## src/rtl/ama_riscv_mmio_pkg.sv

```systemverilog
// Shared constants for the MMIO slave: word-offset map, control/status bit
// positions and the byte-lane merge helper.
package ama_riscv_mmio_pkg;

  localparam logic [5:0] MMIO_TOHOST     = 6'h00;
  localparam logic [5:0] MMIO_CYCLE_LO   = 6'h01;
  localparam logic [5:0] MMIO_CYCLE_HI   = 6'h02;
  localparam logic [5:0] MMIO_INSTRET_LO = 6'h03;
  localparam logic [5:0] MMIO_INSTRET_HI = 6'h04;
  localparam logic [5:0] MMIO_CNT_CTRL   = 6'h05;
  localparam logic [5:0] MMIO_CON_TX     = 6'h06;
  localparam logic [5:0] MMIO_CON_STATUS = 6'h07;

  localparam int CNT_CTRL_CLR = 0;
  localparam int CNT_CTRL_FRZ = 1;

  localparam int CON_ST_FULL    = 0;
  localparam int CON_ST_EMPTY   = 1;
  localparam int CON_ST_CNT_LSB = 2;
  localparam int CON_ST_OVF     = 5;

  localparam logic [31:0] TOHOST_PASS = 32'd1;

  typedef enum logic [1:0] {
    ACC_IDLE,
    ACC_READ,
    ACC_WRITE
  } mmio_acc_e;

  function automatic logic [31:0] merge_lanes(input logic [31:0] old_val,
                                              input logic [31:0] new_val,
                                              input logic [3:0]  we);
    logic [31:0] r;
    r = old_val;
    for (int i = 0; i < 4; i++) begin
      if (we[i]) r[8*i +: 8] = new_val[8*i +: 8];
    end
    return r;
  endfunction

endpackage

```

## src/rtl/ama_riscv_mmio_if.sv

```systemverilog
// Core data-port view of the MMIO region: strobe, lane enables, address,
// store data and the one-cycle-late load data.
interface ama_riscv_mmio_if;
  logic        mmio_en;
  logic [3:0]  mmio_we;
  logic [5:0]  mmio_addr;
  logic [31:0] mmio_wdata;
  logic [31:0] mmio_rdata;

  modport master (output mmio_en, mmio_we, mmio_addr, mmio_wdata,
                  input  mmio_rdata);
  modport slave  (input  mmio_en, mmio_we, mmio_addr, mmio_wdata,
                  output mmio_rdata);
endinterface

```

## src/rtl/ama_riscv_fifo.sv

```systemverilog
// Small synchronous FIFO; head entry is read straight from the storage
// registers so the consumer's ready never reaches the data path.
module ama_riscv_fifo #(
  parameter  int DEPTH = 4,
  parameter  int WIDTH = 8,
  localparam int AW    = $clog2(DEPTH),
  localparam int CW    = AW + 1
) (
  input  logic             clk,
  input  logic             rst,
  input  logic             push,
  input  logic [WIDTH-1:0] push_data,
  input  logic             pop,
  output logic [WIDTH-1:0] pop_data,
  output logic             full,
  output logic             empty,
  output logic [CW-1:0]    count
);

  logic [WIDTH-1:0] mem [DEPTH];
  logic [AW-1:0]    wr_ptr;
  logic [AW-1:0]    rd_ptr;
  logic             do_push;
  logic             do_pop;

  assign full     = (count == CW'(DEPTH));
  assign empty    = (count == '0);
  // A full FIFO still accepts a push when the head leaves in the same cycle.
  assign do_pop   = pop & ~empty;
  assign do_push  = push & (~full | do_pop);
  assign pop_data = mem[rd_ptr];

  always_ff @(posedge clk or posedge rst) begin
    if (rst) begin
      for (int i = 0; i < DEPTH; i++) mem[i] <= '0;
      wr_ptr <= '0;
      rd_ptr <= '0;
      count  <= '0;
    end else begin
      if (do_push) begin
        mem[wr_ptr] <= push_data;
        wr_ptr      <= wr_ptr + AW'(1);
      end
      if (do_pop) rd_ptr <= rd_ptr + AW'(1);
      case ({do_push, do_pop})
        2'b10:   count <= count + CW'(1);
        2'b01:   count <= count - CW'(1);
        default: count <= count;
      endcase
    end
  end

endmodule

```

## src/rtl/ama_riscv_mmio.sv

```systemverilog
// MMIO slave next to DMEM: tohost, 64-bit cycle/instret counters with
// HI/LO shadow capture, and a byte console FIFO on a valid/ready port.
module ama_riscv_mmio
  import ama_riscv_mmio_pkg::*;
#(
  parameter int CON_FIFO_DEPTH = 4,
  parameter int CNT_W          = 64
) (
  input  logic                 clk,
  input  logic                 rst,
  ama_riscv_mmio_if.slave      mmio,
  input  logic                 inst_wb_nop_or_clear,
  output logic [31:0]          tohost,
  output logic [7:0]           con_data,
  output logic                 con_valid,
  input  logic                 con_ready
);

  localparam int CW = $clog2(CON_FIFO_DEPTH) + 1;

  function automatic logic [2:0] sat_cnt(input logic [CW-1:0] c);
    logic [31:0] w;
    w = 32'(c);
    return (w > 32'd7) ? 3'd7 : w[2:0];
  endfunction

  mmio_acc_e        acc;
  logic [CNT_W-1:0] cycle;
  logic [CNT_W-1:0] instret;
  logic [31:0]      cyc_hi_shadow;
  logic [31:0]      ins_hi_shadow;
  logic             freeze;
  logic             overflow;
  logic             wr_lane0;
  logic             cnt_clr;
  logic             frz_wr;
  logic             con_push;
  logic             con_pop;
  logic             ovf_clr;
  logic             rd_cyc_lo;
  logic             rd_ins_lo;
  logic             fifo_full;
  logic             fifo_empty;
  logic [CW-1:0]    fifo_count;
  logic [31:0]      con_status;
  logic [31:0]      rd_mux_p0;
  logic [31:0]      rdata_p1;

  always_comb begin
    acc = ACC_IDLE;
    if (mmio.mmio_en) acc = (mmio.mmio_we == 4'b0000) ? ACC_READ : ACC_WRITE;
  end

  assign wr_lane0  = (acc == ACC_WRITE) & mmio.mmio_we[0];
  assign cnt_clr   = wr_lane0 & (mmio.mmio_addr == MMIO_CNT_CTRL) & mmio.mmio_wdata[CNT_CTRL_CLR];
  assign frz_wr    = wr_lane0 & (mmio.mmio_addr == MMIO_CNT_CTRL);
  assign con_push  = wr_lane0 & (mmio.mmio_addr == MMIO_CON_TX);
  assign ovf_clr   = wr_lane0 & (mmio.mmio_addr == MMIO_CON_STATUS) & mmio.mmio_wdata[CON_ST_OVF];
  assign con_pop   = con_valid & con_ready;
  assign rd_cyc_lo = (acc == ACC_READ) & (mmio.mmio_addr == MMIO_CYCLE_LO);
  assign rd_ins_lo = (acc == ACC_READ) & (mmio.mmio_addr == MMIO_INSTRET_LO);

  ama_riscv_fifo #(
    .DEPTH (CON_FIFO_DEPTH),
    .WIDTH (8)
  ) u_con_fifo (
    .clk       (clk),
    .rst       (rst),
    .push      (con_push),
    .push_data (mmio.mmio_wdata[7:0]),
    .pop       (con_pop),
    .pop_data  (con_data),
    .full      (fifo_full),
    .empty     (fifo_empty),
    .count     (fifo_count)
  );

  assign con_valid = ~fifo_empty;

  always_comb begin
    con_status                        = '0;
    con_status[CON_ST_FULL]           = fifo_full;
    con_status[CON_ST_EMPTY]          = fifo_empty;
    con_status[CON_ST_CNT_LSB +: 3]   = sat_cnt(fifo_count);
    con_status[CON_ST_OVF]            = overflow;
  end

  // Stage p0: read-data select from current register state
  always_comb begin
    rd_mux_p0 = '0;
    case (mmio.mmio_addr)
      MMIO_TOHOST:     rd_mux_p0 = tohost;
      MMIO_CYCLE_LO:   rd_mux_p0 = cycle[31:0];
      MMIO_CYCLE_HI:   rd_mux_p0 = cyc_hi_shadow;
      MMIO_INSTRET_LO: rd_mux_p0 = instret[31:0];
      MMIO_INSTRET_HI: rd_mux_p0 = ins_hi_shadow;
      MMIO_CNT_CTRL:   rd_mux_p0 = {30'b0, freeze, 1'b0};
      MMIO_CON_STATUS: rd_mux_p0 = con_status;
      default:         rd_mux_p0 = '0;
    endcase
  end

  // Stage p1: registered load data, held between reads
  always_ff @(posedge clk or posedge rst) begin
    if (rst)                   rdata_p1 <= '0;
    else if (acc == ACC_READ)  rdata_p1 <= rd_mux_p0;
  end

  assign mmio.mmio_rdata = rdata_p1;

  // Clear beats increment; the HI shadow latches with the LO read edge.
  always_ff @(posedge clk or posedge rst) begin
    if (rst) begin
      cycle         <= '0;
      instret       <= '0;
      cyc_hi_shadow <= '0;
      ins_hi_shadow <= '0;
      freeze        <= 1'b0;
    end else begin
      if (cnt_clr) begin
        cycle         <= '0;
        instret       <= '0;
        cyc_hi_shadow <= '0;
        ins_hi_shadow <= '0;
      end else begin
        if (!freeze) begin
          cycle <= cycle + CNT_W'(1);
          if (!inst_wb_nop_or_clear) instret <= instret + CNT_W'(1);
        end
        if (rd_cyc_lo) cyc_hi_shadow <= cycle[CNT_W-1:CNT_W-32];
        if (rd_ins_lo) ins_hi_shadow <= instret[CNT_W-1:CNT_W-32];
      end
      if (frz_wr) freeze <= mmio.mmio_wdata[CNT_CTRL_FRZ];
    end
  end

  always_ff @(posedge clk or posedge rst) begin
    if (rst) begin
      tohost   <= '0;
      overflow <= 1'b0;
    end else begin
      if ((acc == ACC_WRITE) && (mmio.mmio_addr == MMIO_TOHOST))
        tohost <= merge_lanes(tohost, mmio.mmio_wdata, mmio.mmio_we);
      if (con_push && fifo_full && !con_pop) overflow <= 1'b1;
      else if (ovf_clr)                      overflow <= 1'b0;
    end
  end

endmodule

```

## src/flat_wrapper.sv

```systemverilog
// flat-port wrapper written by rule: the top's interface ports become plain ports
module ama_riscv_mmio_flat import ama_riscv_mmio_pkg::*;
#(
  parameter int CON_FIFO_DEPTH = 4,
  parameter int CNT_W          = 64
)
  (clk, rst, inst_wb_nop_or_clear, tohost, con_data, con_valid, con_ready, mmio_mmio_en, mmio_mmio_we, mmio_mmio_addr, mmio_mmio_wdata, mmio_mmio_rdata);
  ama_riscv_mmio_if mmio_i ();
  input  logic clk;
  input  logic rst;
  input  logic inst_wb_nop_or_clear;
  output logic [31:0] tohost;
  output logic [7:0] con_data;
  output logic con_valid;
  input  logic con_ready;
  input wire logic [$bits(mmio_i.mmio_en)-1:0] mmio_mmio_en;
  input wire logic [$bits(mmio_i.mmio_we)-1:0] mmio_mmio_we;
  input wire logic [$bits(mmio_i.mmio_addr)-1:0] mmio_mmio_addr;
  input wire logic [$bits(mmio_i.mmio_wdata)-1:0] mmio_mmio_wdata;
  output wire logic [$bits(mmio_i.mmio_rdata)-1:0] mmio_mmio_rdata;
  assign mmio_i.mmio_en = mmio_mmio_en;
  assign mmio_i.mmio_we = mmio_mmio_we;
  assign mmio_i.mmio_addr = mmio_mmio_addr;
  assign mmio_i.mmio_wdata = mmio_mmio_wdata;
  assign mmio_mmio_rdata = mmio_i.mmio_rdata;
  ama_riscv_mmio #(.CON_FIFO_DEPTH(CON_FIFO_DEPTH), .CNT_W(CNT_W)) u_core (.clk(clk), .rst(rst), .mmio(mmio_i), .inst_wb_nop_or_clear(inst_wb_nop_or_clear), .tohost(tohost), .con_data(con_data), .con_valid(con_valid), .con_ready(con_ready));
endmodule
```

## config.mk

```make
export PLATFORM = ihp-sg13g2
export DESIGN_NAME = ama_riscv_mmio_flat
export DESIGN_NICKNAME = d
export VERILOG_FILES = /design/src/rtl/ama_riscv_mmio_pkg.sv /design/src/rtl/ama_riscv_mmio_if.sv /design/src/rtl/ama_riscv_fifo.sv /design/src/rtl/ama_riscv_mmio.sv /design/src/flat_wrapper.sv
export SDC_FILE = /design/constraint.sdc
export NUM_CORES = 1
export LEC_CHECK = 0
export BUFFER_PORTS_ARGS = -buffer_cell sg13g2_buf_2
export CORE_MARGIN = 20
export CORE_UTILIZATION = 54
export CTS_CLUSTER_DIAMETER = 50
export DETAILED_ROUTE_END_ITERATION = 6
export HOLD_SLACK_MARGIN = 0.03
export PLACE_DENSITY = 0.85
export SYNTH_ARGS = -nofsm -noshare
export SYNTH_HDL_FRONTEND = slang
export SYNTH_SLANG_ARGS = --single-unit
```

## constraint.sdc

```tcl
create_clock -name clk -period 6.1 [get_ports clk]
set_input_delay 1.22 -clock clk [delete_from_list [all_inputs] [get_ports clk]]
set_output_delay 1.22 -clock clk [all_outputs]
set_load 0.03 [all_outputs]
```

# Word level (Yosys, flattened, before mapping)
# Cells that the tools add are included.
# word_totals
regBits	297
inputBits	47
output_inout_bits	73
elab_cells	95
# classes
add_sub_neg	6
order_cmp	3
n_eq_ne	14
muxes	21
bitwise_logic	16
n_reduce_logical	17
# ops
cell	count
64-bit 2-to-1 mux	5
32-bit case mux with 7 select lines	1
64-bit by 1-bit adder with 64-bit output (second input constant)	2
32-bit 2-to-1 mux	4
32-bit bitwise mux	1
6-bit by 3-bit equality test with 1-bit output (second input constant)	4
8-bit 2-to-1 mux	3
8-bit binary-select mux with 2-bit select	1
8-bit demux with 2-bit select	1
6-bit by 2-bit equality test with 1-bit output (second input constant)	2
1-bit bitwise AND	11
2-bit AND reduction	5
2-bit nonzero test	4
6-bit by 1-bit equality test with 1-bit output (second input constant)	1
3-bit >= comparator (second input constant)	2
6-bit logical NOT	1
2-bit inverter with 3-bit output	2
3-bit case mux with 2 select lines	1
2-bit by 1-bit adder with 2-bit output (second input constant)	2
2-bit by 1-bit equality test with 1-bit output (second input constant)	2
2-bit equality test (second input constant)	2
1-bit logical AND	4
4-bit logical NOT	1
2-bit 2-to-1 mux	2
11 further kinds	13

# Logic depth before layout (Yosys ltp)
# Gate-level depths: netlist of run 1.
# logic_depth
depth_word	9
ltp_mapped	10
depth_no_buf	6

# By module
# From an unflattened synthesis of run 1, not the netlist that was laid out.
# hier_totals
cells_unflattened	1427
area_unflattened_um2	26339.9
# modules_own_cells
module	instances	cells_each	area_each_um2	seq_area_each_um2
ama_riscv_mmio	1	1299	23017.8	12639.1
ama_riscv_fifo	1	128	3322.1	1910.6

# Least setup slack after synthesis of run 1
# Ideal clock, no wire load.
# synth_path
kind	input to register
from	in mmio_mmio_en
to	reg u_core.instret[63]
setup_time_ps	118
arrival_ps	2312
required_time_ps	5982
path_slack_ps	3670
cell_stages	10
path_buffers	4
path_cell_list	buf_2 and2_1 and4_1 buf_1 a21o_1 buf_2 and3_1 buf_2 nand4_1 mux2_1
# synth_between
elab_chain_cells	7
elab_cells_between_ends	9
cone_classes	eq/ne (3); mux (2); bitwise (3); reduce/logical (1)
# synth_rtl
item	line	text
from (decl)	flat_wrapper.sv:16	input wire logic [$bits(mmio_i.mmio_en)-1:0] mmio_mmio_en;
2-bit 2-to-1 mux *	ama_riscv_mmio.sv:51	if (mmio.mmio_en) acc = (mmio.mmio_we == 4'b0000) ? ACC_READ : ACC_WRITE;
2-bit equality test *	ama_riscv_mmio.sv:54	assign wr_lane0 = (acc == ACC_WRITE) & mmio.mmio_we[0];
1-bit bitwise AND *	ama_riscv_mmio.sv:54	
1-bit bitwise AND * (2 in a row)	ama_riscv_mmio.sv:55	assign cnt_clr = wr_lane0 & (mmio.mmio_addr == MMIO_CNT_CTRL) & mmio.mmio_wdata[CNT_CTRL_CLR];
2-bit != test (no line) or 2-bit by 1-bit != test with 1-bit output (tied branches)	n/a	
2-bit AND reduction (no line)	n/a	
to (signal assigned)	ama_riscv_mmio.sv:128	if (!inst_wb_nop_or_clear) instret <= instret + CNT_W'(1);
to (decl)	ama_riscv_mmio.sv:29	logic [CNT_W-1:0] instret;
# Every way passes the cells marked *; elsewhere a longest branch is shown, timed or not.
# A chain may end at the register's enable or synchronous reset.

# Final worst setup path of run 1
# layout_path
from	in mmio_mmio_addr[4]
to	reg u_core.ins_hi_shadow[19]
# layout_between
elab_chain_cells	4
elab_cells_between_ends	7
cone_classes	eq/ne (2); mux (1); bitwise (3); reduce/logical (1)
# layout_rtl
item	line	text
from (decl)	flat_wrapper.sv:18	input wire logic [$bits(mmio_i.mmio_addr)-1:0] mmio_mmio_addr;
6-bit by 3-bit equality test with 1-bit output	ama_riscv_mmio.sv:55	
1-bit bitwise AND (2 in a row)	ama_riscv_mmio.sv:55	
32-bit 2-to-1 mux or 2-bit nonzero test (tied branches)	n/a	
to (signal assigned)	ama_riscv_mmio.sv:131	if (rd_ins_lo) ins_hi_shadow <= instret[CNT_W-1:CNT_W-32];
to (decl)	ama_riscv_mmio.sv:31	logic [31:0] ins_hi_shadow;
# Several ways; a longest one is shown, not always the timed one.

==> key figures, run 1 <==
Run status
  • Result of the run: complete, no violations

Worst setup path
  • Crit path required time: 6.29 ns
  • Combined buffer and inverter count along the critical path: 6
  • Logic depth of the worst register-to-register path: 8
  • Cell with the biggest individual delay on the critical path: nand2b_1
  • Cell with the most instances on the worst path: buf_1
  • Critical path capture point type: flip-flop
  • Largest fanout of any net on the critical path: 8
  • CP Depth: 12
  • Critical-path cell list: buf_2 -> nor2_1 -> nand3_1 -> nor2_1 -> nand2b_1 -> buf_1 -> buf_1 -> buf_1 -> buf_1 -> buf_1 -> nand3_1 -> o21ai_1
  • Worst setup path startpoint: mmio_mmio_addr[4]
  • Start of the worst register-to-register path: u_core.freeze
  • End of the worst register-to-register path: u_core.cycle[46]
  • Data arrival, critical path: 3.08 ns
  • Reg2Reg Setup Slack: around 3.7 ns
  • CP max stage delay: roughly 0.3 ns
  • Critical Setup Path Class: input pin to flip-flop
  • Crit start category: input pin
  • Destination of the critical timing path: u_core.ins_hi_shadow[19]
  • Kind of cell adding the most delay to the critical path: simple AND/OR/NAND/NOR gates

Logic synthesis
  • Post-Syn Nets: between 1000 and 1500
  • Top-count cell post-synth: dfrbpq_1
  • Combined area of all synthesized cells: between 20000 and 30000 µm²
  • #FFs+latches synth: between 200 and 300
  • Synthesis Warnings: 1
  • Number of distinct library cell variants in the gate-level netlist after synthesis: 33
  • Mean cell area of the mapped netlist: around 19 µm²
  • Most frequently used flop master after synthesis: dfrbpq_1
  • Most common library cells after synthesis: dfrbpq_1, nor2_1, nand3_1
  • Number of instances in the synthesized netlist: around 1400
  • Sequential fraction of the synthesis area: 0.5617
  • Top cells by area, synth: dfrbpq_1, mux2_1, xnor2_1
  • Leading area contributor after synthesis: dfrbpq_1
  • Area share of the leading cell type in the synthesized netlist: 0.5617

Die
  • Placeable core region: ~47000 µm²
  • Well Taps: 0
  • Full die area: roughly 67000 µm²
  • Die width: roughly 260 µm
  • Number of cell rows: 57
  • DIE HEIGHT: around 260 µm
  • Number of ports placed on the die boundary: 120
  • Starting density of the core: 0.5506

Routing
  • Metal2 wire length: around 27000 µm
  • Final wirelength: ~51000 µm
  • WL Metal4: 2290 µm
  • First-pass DRT Iterations: 4
  • Initial DRC count: about 700
  • Routed len/inst: between 30 and 40 µm
  • Drc violations: 0
  • Vias per cell: between 6 and 7
  • Total length of routed Metal3 wires: between 20000 and 25000 µm
  • Antenna-violating nets left: 0
  • Total vias in the final route: 10890

Timing
  • Final Slew Violations: 0
  • Unrepaired setup endpoints after global routing: false
  • Count of endpoints failing hold in the final timing report: 0
  • Number of max-fanout violations in the final report: 0
  • Worst hold margin: 0.2894 ns
  • Worst slew margin relative to its limit: 0.6570
  • Min Clock Period, post-route: between 2 and 3 ns
  • Setup-failing EPs final: 0
  • Final clock period utilization by the worst path: 0.4734
  • Setup Total Neg Slack: 0 ns
  • Peak clock frequency supported by timing: around 0.35 GHz
  • Tightest Pin Transition: 0.8602 ns
  • Post-Route Skew: 0.01488 ns

Global routing
  • Number of global-route vias before repair: 11010
  • Overall routing resource usage: 0.09870
  • Largest net degree at the start of global routing: 9
  • Antenna violations before repair: 0
  • Aggregate global routing overflow: 0
  • Wire length of the first global-routing pass: between 70000 and 80000 µm

Clocking
  • Clock tree from TritonCTS: done
  • Post-CTS Hold Buffers: 0
  • Setup Fix Bufs, Post-CTS: 0
  • Latest clock arrival within the worst-skew pair: between 0.3 and 0.4 ns
  • Buffers from clock root to sink, at most: 3
  • Number of buffers added by the clock tree synthesis step: slightly above 50
  • Cell at the root of the clock tree: buf_8
  • Count of cells resized by post-cts repair: 0
  • Register clock-pin slew on the reported worst setup and hold paths: around 0.030 ns
  • Number of sinks driven by the clock tree: 297
  • Count of H-tree levels built during CTS: 3

Flow run
  • Maximum capacitance violations: 0

Final layout
  • Seq. cell area: between 10000 and 15000 µm²
  • Multi-input logic area: just under 10000 µm²
  • Number of nets in the finished design: between 1500 and 2000
  • Antenna cell count: 0
  • Area growth from synthesis to final layout: 14.24%
  • Fill count: 2126
  • Proportion of layout cells with a drive suffix above 1: 0.1223

Power
  • Static leakage: 1325 nW
  • Pwr dens: 174.1 nW/µm²
  • Maximum resistive drop on vdd: 2.705 mV

Place
  • PortBufs: between 100 and 150
  • HPWL after detailed placement: just under 40000 µm
  • Weighted congestion at the end of routability-driven global placement: 0.4961

Worst hold path
  • Class of the tightest hold or removal check: flip-flop to flip-flop
-- power breakdown --
group	switching, mW	internal, mW	total, mW
Sequential	0.0899	2.77	2.86
Clock	0.619	1.33	1.95
Combinational	0.175	0.162	0.338
Total	0.884	4.27	5.15
-- through the flow --
stage / cells / util / total power, mW / cell area, µm² / setup slack (ns)
after floorplan: 1384 / - / 3.124 / 25910 / 2.141
after global placement: 1523 / 0.5735 / 3.198 / 26990 / 3.016
after detailed placement: 1523 / 0.5735 / 3.213 / 26990 / 2.937
after CTS: 1594 / 0.6290 / 5.153 / 29600 / 3.285
after global routing: 1594 / 0.6290 / 5.266 / 29600 / 3.090
final: 1594 / 0.6290 / 5.154 / 29600 / 3.213
-- worst min path at each step --
stage,from,to,slack [ns],depth (start not counted)
after CTS,u_core.ins_hi_shadow[27],u_core.ins_hi_shadow[27],0.29,2
after floorplan,u_core.u_con_fifo.wr_ptr[0],u_core.u_con_fifo.wr_ptr[0],0.26,1
after global placement,u_core.u_con_fifo.wr_ptr[0],u_core.u_con_fifo.wr_ptr[0],0.28,1
after detailed placement,u_core.ins_hi_shadow[27],u_core.ins_hi_shadow[27],0.28,2
final,u_core.ins_hi_shadow[27],u_core.ins_hi_shadow[27],0.29,2
after global routing,u_core.ins_hi_shadow[21],u_core.ins_hi_shadow[21],0.31,2
-- tightest hold or removal path, cell delays in order (launching register included) --
cell,delay [ns]
dfrbpq_1,0.18
nand3_1,0.04
o21ai_1,0.04
-- cell families after synthesis --
| logic type | after synthesis | share of synthesized area |
|---|---|---|
| xor gates and xnor gates | 115 | 0.06444 |
| AOI/OAI and AO/OA | 169 | 0.06815 |
| buffers and inverters | 204 | 0.05638 |
| muxes | 106 | 0.08041 |
| DFF | 297 | 0.5617 |
| and+or+nand+nor | 493 | 0.1689 |
-- routing by layer --
layer	global-route usage	share of wire
Metal2	0.2495	0.53
Metal3	0.1514	0.43
Metal4	0.004492	0.045
Metal5	0	0.00036
-- area by class of cell --
type,instances,area share
flip-flops and latches,297,0.4916
clock inverters,9,0.001900
repair buffers,252,0.06909
multi-input cells,883,0.3344
inverters,91,0.01680
clock buffers,62,0.08619
-- registers in the layout (all words and copies together), names as in the netlist, 2 cells and up --
register and count:
u_core.cyc_hi_shadow 32, u_core.u_con_fifo.mem 32, u_core.tohost 32, u_core.mmio.mmio_rdata 32
u_core.u_con_fifo.wr_ptr 2, u_core.ins_hi_shadow 32, u_core.u_con_fifo.rd_ptr 2, u_core.cycle 64
u_core.u_con_fifo.count 3, u_core.instret 64
-- layout by cell type (no fill, tap or decap) --
cell type	count
dfrbpq_1	297
nor2_1	151
buf_1	133
buf_2	119
nand3_1	101
a22oi_1	100
mux2_1	98
inv_1	95
xnor2_1	79
nand2_1	75
buf_16	50
o21ai_1	41
xor2_1	36
nand4_1	34
nor3_1	29
and2_1	23
nor4_1	20
a21oi_1	16
and4_1	16
buf_8	12
and3_1	9
nor2b_1	9
mux4_1	8
a221oi_1	6
nor3_2	6
a21o_1	6
or2_1	6
nand2b_1	5
inv_2	5
nand3b_1	2
or3_1	2
nor4_2	2
or4_1	2
nor2_2	1
No activity file was read; power rests on OpenSTA's default activity.
==> inputs of run 2 (changes only) <==
ABC_AREA = 1   (was default)
CORE_UTILIZATION = 59   (was 54)
PLACE_DENSITY = 0.88   (was 0.85)
clock period = 2.9 ns   (was 6.1 ns; I/O delays follow)
==> key figures, run 2 <==
Logic synthesis
  • Sequential fraction of the synthesis area: 0.5793 (was 0.5617)
  • Most frequently used flop master after synthesis: dfrbpq_1 (unchanged)
  • Fraction of the mapped netlist area in simple logic gates: 0.1872 (was 0.1689)
  • Multiplexer share of the synthesized area: 0.01806 (was 0.08041)
  • Post-Syn Nets: 1584 (was 1431)
  • Area share of the leading cell type in the synthesized netlist: 0.5793 (was 0.5617)
  • #FFs+latches synth: 297 (unchanged)
  • Share of the synthesized netlist area taken by xor and xnor gates: 0.004045 (was 0.06444)
  • Top-count cell post-synth: dfrbpq_1 (unchanged)
  • Number of instances in the synthesized netlist: 1537 (was 1384)
  • Compound-Gate Fraction of Synth Area: 0.1477 (was 0.06815)
  • Leading area contributor after synthesis: dfrbpq_1 (unchanged)
  • Synthesis Warnings: 1 (unchanged)
  • Largest family of logic cells by synthesized area: simple AND/OR/NAND/NOR gates (unchanged)
  • Number of distinct library cell variants in the gate-level netlist after synthesis: 30 (was 33)
  • Most common library cells after synthesis: dfrbpq_1, nand2_1, inv_1 (was dfrbpq_1, nor2_1, nand3_1)
  • Mean cell area of the mapped netlist: 16.34 µm² (was 18.72 µm²)
  • Top cells by area, synth: dfrbpq_1, nand2_1, o21ai_1 (was dfrbpq_1, mux2_1, xnor2_1)
  • Combined area of all synthesized cells: 25120 µm² (was 25910 µm²)

Die
  • Well Taps: 0 (unchanged)
  • Starting density of the core: 0.6089 (was 0.5506)
  • Number of ports placed on the die boundary: 120 (unchanged)
  • DIE HEIGHT: 246.3 µm (was 259.0 µm)
  • Number of cell rows: 53 (was 57)
  • Die width: 246.3 µm (was 259.0 µm)
  • Full die area: 60680 µm² (was 67100 µm²)
  • Placeable core region: 41250 µm² (was 47060 µm²)

Worst setup path
  • Critical Setup Path Class: flip-flop to flip-flop (was input pin to flip-flop)
  • Critical-path cell list: nand2_1 -> nor2_1 -> nand2_2 -> nor2b_2 -> nand3_1 -> nor3_2 -> nand4_1 -> nor3_2 -> nand4_1 -> buf_2 -> nor3_2 -> buf_8 -> nand4_1 -> nor3_2 -> nand3_1 -> nand2_1 -> nor2b_1 (was buf_2 -> nor2_1 -> nand3_1 -> nor2_1 -> nand2b_1 -> buf_1 -> buf_1 -> buf_1 -> buf_1 -> buf_1 -> nand3_1 -> o21ai_1)
  • Reg2Reg Setup Slack: 0.22 ns (was 3.70 ns)
  • CP max stage delay: 0.23 ns (was 0.30 ns)
  • Critical path capture point type: flip-flop (unchanged)
  • Crit path required time: 3.09 ns (was 6.29 ns)
  • Cell with the biggest individual delay on the critical path: dfrbpq_1 (was nand2b_1)
  • Data arrival, critical path: 2.87 ns (was 3.08 ns)
  • Largest fanout of any net on the critical path: 6 (was 8)
  • Cell with the most instances on the worst path: nor3_2 (was buf_1)
  • Crit start category: flip-flop (was input pin)

Routing
  • WL Metal4: 3956 µm (was 2290 µm)
  • First-pass DRT Iterations: 5 (was 4)
  • Final wirelength: 54510 µm (was 50660 µm)
  • Total length of routed Metal3 wires: 23430 µm (was 21740 µm)
  • Initial DRC count: 1019 (was 699)
  • Metal2 wire length: 27070 µm (was 26610 µm)
  • Antenna-violating nets left: 0 (unchanged)
  • Total vias in the final route: 12490 (was 10890)
  • Drc violations: 0 (unchanged)
  • Routed len/inst: 30.22 µm (was 31.78 µm)
  • Vias per cell: 6.921 (was 6.834)

Final layout
  • Highest-count cells in the layout ignoring fill and taps: dfrbpq_1, nand2_1, inv_1 (was dfrbpq_1, nor2_1, buf_1)
  • Summed area of non-filler cells in the final layout: 29320 µm² (was 29600 µm²)
  • Antenna cell count: 0 (unchanged)
  • Largest registers: u_core.cycle: 64 flops, u_core.instret: 64 flops (unchanged)
  • Most common cell after layout, fill and taps aside: dfrbpq_1 (unchanged)
  • Number of nets in the finished design: 1828 (was 1623)
  • Proportion of layout cells with a drive suffix above 1: 0.1170 (was 0.1223)
  • Area growth from synthesis to final layout: 16.72% (was 14.24%)

Global routing
  • Number of global-route vias before repair: 11980 (was 11010)
  • Overall routing resource usage: 0.1150 (was 0.09870)
  • Aggregate global routing overflow: 0 (unchanged)
  • Wire length of the first global-routing pass: 84050 µm (was 78570 µm)
  • Largest net degree at the start of global routing: 9 (unchanged)
  • Antenna violations before repair: 0 (unchanged)

Timing
  • Final clock period utilization by the worst path: 0.9256
  • Peak clock frequency supported by timing: roughly 0.37 GHz
  • Count of endpoints failing hold in the final timing report: 0 (unchanged)
  • Min Clock Period, post-route: about 2.7 ns
  • Setup Total Neg Slack: 0 ns (unchanged)
  • Setup-failing EPs final: 0 (unchanged)
  • Unrepaired setup endpoints after global routing: false (unchanged)
  • Tightest Pin Transition: 0.5687 ns (was 0.8602 ns)
  • Final Slew Violations: 0 (unchanged)
  • Number of max-fanout violations in the final report: 0 (unchanged)
  • Worst slew margin relative to its limit: 0.7732 (was 0.6570)
  • Post-Route Skew: 0.01070 ns (was 0.01488 ns)

Power
  • Pwr dens: 375.7 nW/µm² (was 174.1 nW/µm²)
  • Static leakage: 981.8 nW (was 1325 nW)
  • Maximum resistive drop on vdd: 5.864 mV (was 2.705 mV)
  • Total power after layout: 11.01 mW (was 5.154 mW)

Clocking
  • Number of buffers added by the clock tree synthesis step: 50 (was 51)
  • Count of cells resized by post-cts repair: 0 (unchanged)
  • Latest clock arrival within the worst-skew pair: 0.32 ns (about the same)
  • Cell at the root of the clock tree: buf_8 (unchanged)
  • Number of sinks driven by the clock tree: 297 (unchanged)
  • Register clock-pin slew on the reported worst setup and hold paths: 0.03 ns (about the same)
  • Buffers from clock root to sink, at most: 3 (unchanged)
  • Count of H-tree levels built during CTS: 3 (unchanged)
  • Clock tree from TritonCTS: done (unchanged)

Worst hold path
  • Class of the tightest hold or removal check: flip-flop to flip-flop (unchanged)

Flow run
  • Maximum capacitance violations: 0 (unchanged)

Run status
  • Result of the run: complete, no violations (unchanged)

Place
  • PortBufs: 119 (unchanged)
  • Cell area after placement: 26710 µm² (was 26990 µm²)
  • HPWL after detailed placement: 40690 µm (was 38580 µm)
  • Weighted congestion at the end of routability-driven global placement: 0.5804 (was 0.4961)
-- run 2: worst paths after layout --
check                                       endpoint                      start  depth (start not counted)
max in group asynchronous  u_core.u_con_fifo.mem[23]                        rst                          6
max reg2reg                       u_core.instret[63]          u_core.instret[4]                         17
min in group asynchronous   u_core.ins_hi_shadow[25]                        rst                          2
min                        u_core.u_con_fifo.mem[29]  u_core.u_con_fifo.mem[29]                          2
max                               u_core.instret[63]          u_core.instret[4]                         17
min reg2reg                u_core.u_con_fifo.mem[29]  u_core.u_con_fifo.mem[29]                          2
-- run 2: logic make-up (layout without fill, tap and decap cells) --
kind of cell              count (synthesis)  count (layout)
muxes                                    25              25
DFF                                     297             297
buffers and inverters                   266             533
xor gates and xnor gates                  7               7
and+or+nand+nor                         578             578
AOI/OAI and AO/OA                       364             364
-- run 2: per-stage QoR --
stage / cells / setup WS, ns / utilization / hold slack, ns
detailed placement: 1726 / 0.2190 / 0.6474 / 0.2766
global route: 1804 / 0.08400 / 0.7107 / 0.3027
floorplan: 1537 / 0.8023 / - / 0.2605
finish: 1804 / 0.2156 / 0.7107 / 0.2891
CTS: 1801 / 0.1585 / 0.7097 / 0.2837
global placement: 1726 / 0.3468 / 0.6474 / 0.2736
-- run 2: layer usage --
layer   global-route usage  vias to the layer above  part of all wire
Metal1                   -                     5922                 -
Metal2              0.2942                     5944              0.50
Metal3              0.1728                      613              0.43
Metal4            0.007147                        6             0.073
Metal5                   0                        -            0.0010
-- run 2: power breakdown --
part | internal (mW) | switching, mW
Sequential | 5.90 | 0.199
Clock | 2.73 | 1.28
Combinational | 0.315 | 0.584
Total | 8.95 | 2.06
-- run 2: worst max-delay path, delay by kind of cell, from the launching register on --
family / cells / cell delay (ns)
DFF: 1 / 0.23
buffers and inverters: 2 / 0.23
and+or+nand+nor: 15 / 2.09
-- run 2: final cells by class --
type	instances	area, µm²
clock buffers	61	2484
repair buffers	262	2154
clock inverters	14	85.28
fillers	1679	11940
inverters	196	1078
multi-input cells	974	8969
flip-flops and latches	297	14550
-- run 2: what timing repair did --
| action | 4_1_cts | 5_1_grt |
|---|---|---|
| setup endpoints to repair | 0 | 12 |
| hold buffers | 0 | 0 |
| setup buffers | 0 | 3 |
==> inputs of run 3 (changes only) <==
CORE_UTILIZATION = 53   (was 59)
PLACE_DENSITY = 0.84   (was 0.88)
clock period = 2.2 ns   (was 2.9 ns; I/O delays follow)
==> key figures, run 3 (synthesis gave the netlist of run 2 again) <==
Global routing
  • Largest net degree at the start of global routing: 9 (unchanged)
  • Overall routing resource usage: 0.1089 (was 0.1150)
  • Number of global-route vias before repair: 12240 (was 11980)
  • Aggregate global routing overflow: 0 (unchanged)
  • Antenna violations before repair: 0 (unchanged)
  • Global routing Metal4 resource utilization: 0.008733 (was 0.007147)
  • Metal3 track demand over resource: 0.1660 (was 0.1728)
  • Metal2 global-route usage: 0.2710 (was 0.2942)
  • Most heavily used metal layer in global routing: Metal2 (unchanged)
  • Wire length of the first global-routing pass: 84840 µm (was 84050 µm)

Timing
  • Number of max-fanout violations in the final report: 0 (unchanged)
  • Setup ws final: -0.06256 ns (was 0.2156 ns)
  • Post-Route Skew: 0.006205 ns (was 0.01070 ns)
  • Worst slew margin relative to its limit: 0.7818 (was 0.7732)
  • Min Clock Period, post-route: 2.263 ns (was 2.684 ns)
  • Tightest Pin Transition: 0.5472 ns (was 0.5687 ns)
  • Peak clock frequency supported by timing: 0.4420 GHz (was 0.3725 GHz)
  • Final Slew Violations: 0 (unchanged)
  • Count of endpoints failing hold in the final timing report: 0 (unchanged)
  • Setup-failing EPs final: 8 (was 0)
  • Final clock period utilization by the worst path: 1.028 (was 0.9256)
  • Unrepaired setup endpoints after global routing: true (was false)

Die
  • Placeable core region: 46030 µm² (was 41250 µm²)
  • Full die area: 66410 µm² (was 60680 µm²)
  • Number of cell rows: 56 (was 53)
  • Starting density of the core: 0.5457 (was 0.6089)
  • Well Taps: 0 (unchanged)
  • Number of ports placed on the die boundary: 120 (unchanged)
  • DIE HEIGHT: 257.7 µm (was 246.3 µm)
  • Die width: 257.7 µm (was 246.3 µm)

Routing
  • Drc violations: 0 (unchanged)
  • First-pass DRT Iterations: 5 (unchanged)
  • Antenna-violating nets left: 0 (unchanged)
  • Vias per cell: 6.774 (was 6.921)
  • Routed len/inst: 30.30 µm (was 30.22 µm)
  • Final wirelength: 56820 µm (was 54510 µm)
  • Initial DRC count: 845 (was 1019)
  • Total vias in the final route: 12700 (was 12490)

Flow run
  • Maximum capacitance violations: 0 (unchanged)

Clocking
  • Latest clock arrival within the worst-skew pair: 0.32 ns (about the same)
  • Register clock-pin slew on the reported worst setup and hold paths: 0.03 ns (about the same)
  • Number of buffers added by the clock tree synthesis step: 53 (was 50)
  • Post-CTS Hold Buffers: 0 (unchanged)
  • Count of H-tree levels built during CTS: 3 (unchanged)
  • Clock tree from TritonCTS: done (unchanged)
  • Buffers from clock root to sink, at most: 3 (unchanged)
  • Number of sinks driven by the clock tree: 297 (unchanged)
  • Cell at the root of the clock tree: buf_8 (unchanged)

Final layout
  • Antenna cell count: 0 (unchanged)
  • Most common cell after layout, fill and taps aside: dfrbpq_1 (unchanged)
  • Post-route non-filler standard cell count: 1875 (was 1804)
  • Area growth from synthesis to final layout: 20.08% (was 16.72%)
  • Highest-count cells in the layout ignoring fill and taps: dfrbpq_1, nand2_1, inv_1 (unchanged)
  • Summed area of non-filler cells in the final layout: 30160 µm² (was 29320 µm²)
  • Finished Core Util: 0.6553 (was 0.7107)
  • Proportion of layout cells with a drive suffix above 1: 0.1429 (was 0.1170)
  • Fill count: 2083 (was 1679)
  • Number of nets in the finished design: 1898 (was 1828)
  • Largest registers: u_core.cycle: 64 flops, u_core.instret: 64 flops (unchanged)

Worst setup path
  • Critical Setup Path Class: flip-flop to flip-flop (unchanged)
  • Worst setup path startpoint: u_core.instret[2] (was u_core.instret[4])
  • Crit start category: flip-flop (unchanged)
  • Data arrival, critical path: 2.44 ns (was 2.87 ns)
  • Largest fanout of any net on the critical path: 6 (unchanged)
  • Critical path capture point type: flip-flop (unchanged)
  • Cell with the most instances on the worst path: nand2_2 (was nor3_2)
  • Combined buffer and inverter count along the critical path: 2 (unchanged)
  • CP max stage delay: 0.22 ns (was 0.23 ns)
  • Kind of cell adding the most delay to the critical path: simple AND/OR/NAND/NOR gates (unchanged)
  • Cell with the biggest individual delay on the critical path: nand4_1 (was dfrbpq_1)
  • Start of the worst register-to-register path: u_core.instret[2] (was u_core.instret[4])
  • Crit path required time: 2.37 ns (was 3.09 ns)
  • Critical-path cell list: nand2_2 -> nor2_2 -> nand2_2 -> nor2b_2 -> nand3_1 -> nor3_2 -> nand4_1 -> nor3_2 -> nand4_1 -> nor3_2 -> buf_8 -> inv_8 -> nor2_2 -> nand2_2 -> nor2_2 -> nand2_2 -> a221oi_1 (was nand2_1 -> nor2_1 -> nand2_2 -> nor2b_2 -> nand3_1 -> nor3_2 -> nand4_1 -> nor3_2 -> nand4_1 -> buf_2 -> nor3_2 -> buf_8 -> nand4_1 -> nor3_2 -> nand3_1 -> nand2_1 -> nor2b_1)

Power
  • Pwr dens: 491.4 nW/µm² (was 375.7 nW/µm²)
  • Maximum resistive drop on vdd: 10.91 mV (was 5.864 mV)
  • Static leakage: 1221 nW (was 981.8 nW)
  • Total power after layout: 14.82 mW (was 11.01 mW)

Worst hold path
  • Source of the worst hold timing path: u_core.instret[37] (was u_core.u_con_fifo.mem[29])
  • Class of the tightest hold or removal check: flip-flop to flip-flop (unchanged)

Run status
  • Violated checks: setup timing
  • Result of the run: complete, but fails checks (was complete, no violations)

Place
  • PortBufs: 119 (unchanged)
  • Weighted congestion at the end of routability-driven global placement: 0.5781 (was 0.5804)
  • Cell total after placement: 1773 (was 1726)
  • Cell area after placement: 27140 µm² (was 26710 µm²)
  • HPWL after detailed placement: 42320 µm (was 40690 µm)
==> run 3: path summary, 6_finish.rpt <==
| kind | cells past startpoint | slack (ns) | to |
|---|---|---|---|
| max in group asynchronous | 5 | 1.12 | u_core.tohost[2] |
| hold / removal | 1 | 0.29 | u_core.instret[37] |
| hold reg to reg | 1 | 0.29 | u_core.instret[37] |
| setup / recovery | 17 | -0.06 | u_core.instret[54] |
| min in group asynchronous | 4 | 0.53 | u_core.ins_hi_shadow[21] |
| setup reg to reg | 17 | -0.06 | u_core.instret[54] |
==> run 3: metrics by stage <==
step	setup slack [ns]	TNS [ns]	hold WS, ns
2_1_floorplan	0.2072	0	0.2605
3_3_place_gp	0.09123	0	0.2757
3_5_place_dp	-0.01249	-0.01249	0.2824
4_1_cts	0.0006279	0	0.2882
5_1_grt	-0.1962	-2.210	0.2766
6_report	-0.06256	-0.2848	0.2878
==> run 3: power breakdown <==
group | internal, mW | total, mW | switching, mW
clock network | 3.78 | 5.54 | 1.76
logic | 0.448 | 1.26 | 0.812
registers | 7.79 | 8.02 | 0.233
total | 12.0 | 14.8 | 2.80
==> run 3: cell type report <==
class | instances | area, µm² | share of cell area
Sequential cell | 297 | 14560 | 0.4827
Timing Repair Buffer | 329 | 2713 | 0.08993
Clock inverter | 16 | 114.3 | 0.003790
Inverter | 196 | 1096 | 0.03633
Clock buffer | 63 | 2596 | 0.08608
Multi-Input combinational cell | 974 | 9083 | 0.3011
==> run 3: routing by layer <==
| metal | vias to the layer above | wire length [µm] | part of all wire |
|---|---|---|---|
| Metal5 | - | 243 | 0.0043 |
| Metal2 | 5959 | 27400 | 0.48 |
| Metal1 | 6060 | - | - |
| Metal4 | 21 | 4696 | 0.083 |
| Metal3 | 662 | 24470 | 0.43 |
==> run 3: worst reg2reg max path: cells and delay by family (launching register included) <==
kind                   cells  stage delay [ns]
AO/OA/AOI/OAI              1             0.14
AND/OR/NAND/NOR           14             1.64
buffers and inverters      2             0.15
flip-flops                 1             0.19
==> run 3: what timing repair did <==
item,in CTS,in global routing
cloned,0,0
setup buffers,0,24
gates resized for setup,1,39
setup endpoints to repair,5,37
pin swaps,0,18
hold endpoints to repair,0,0
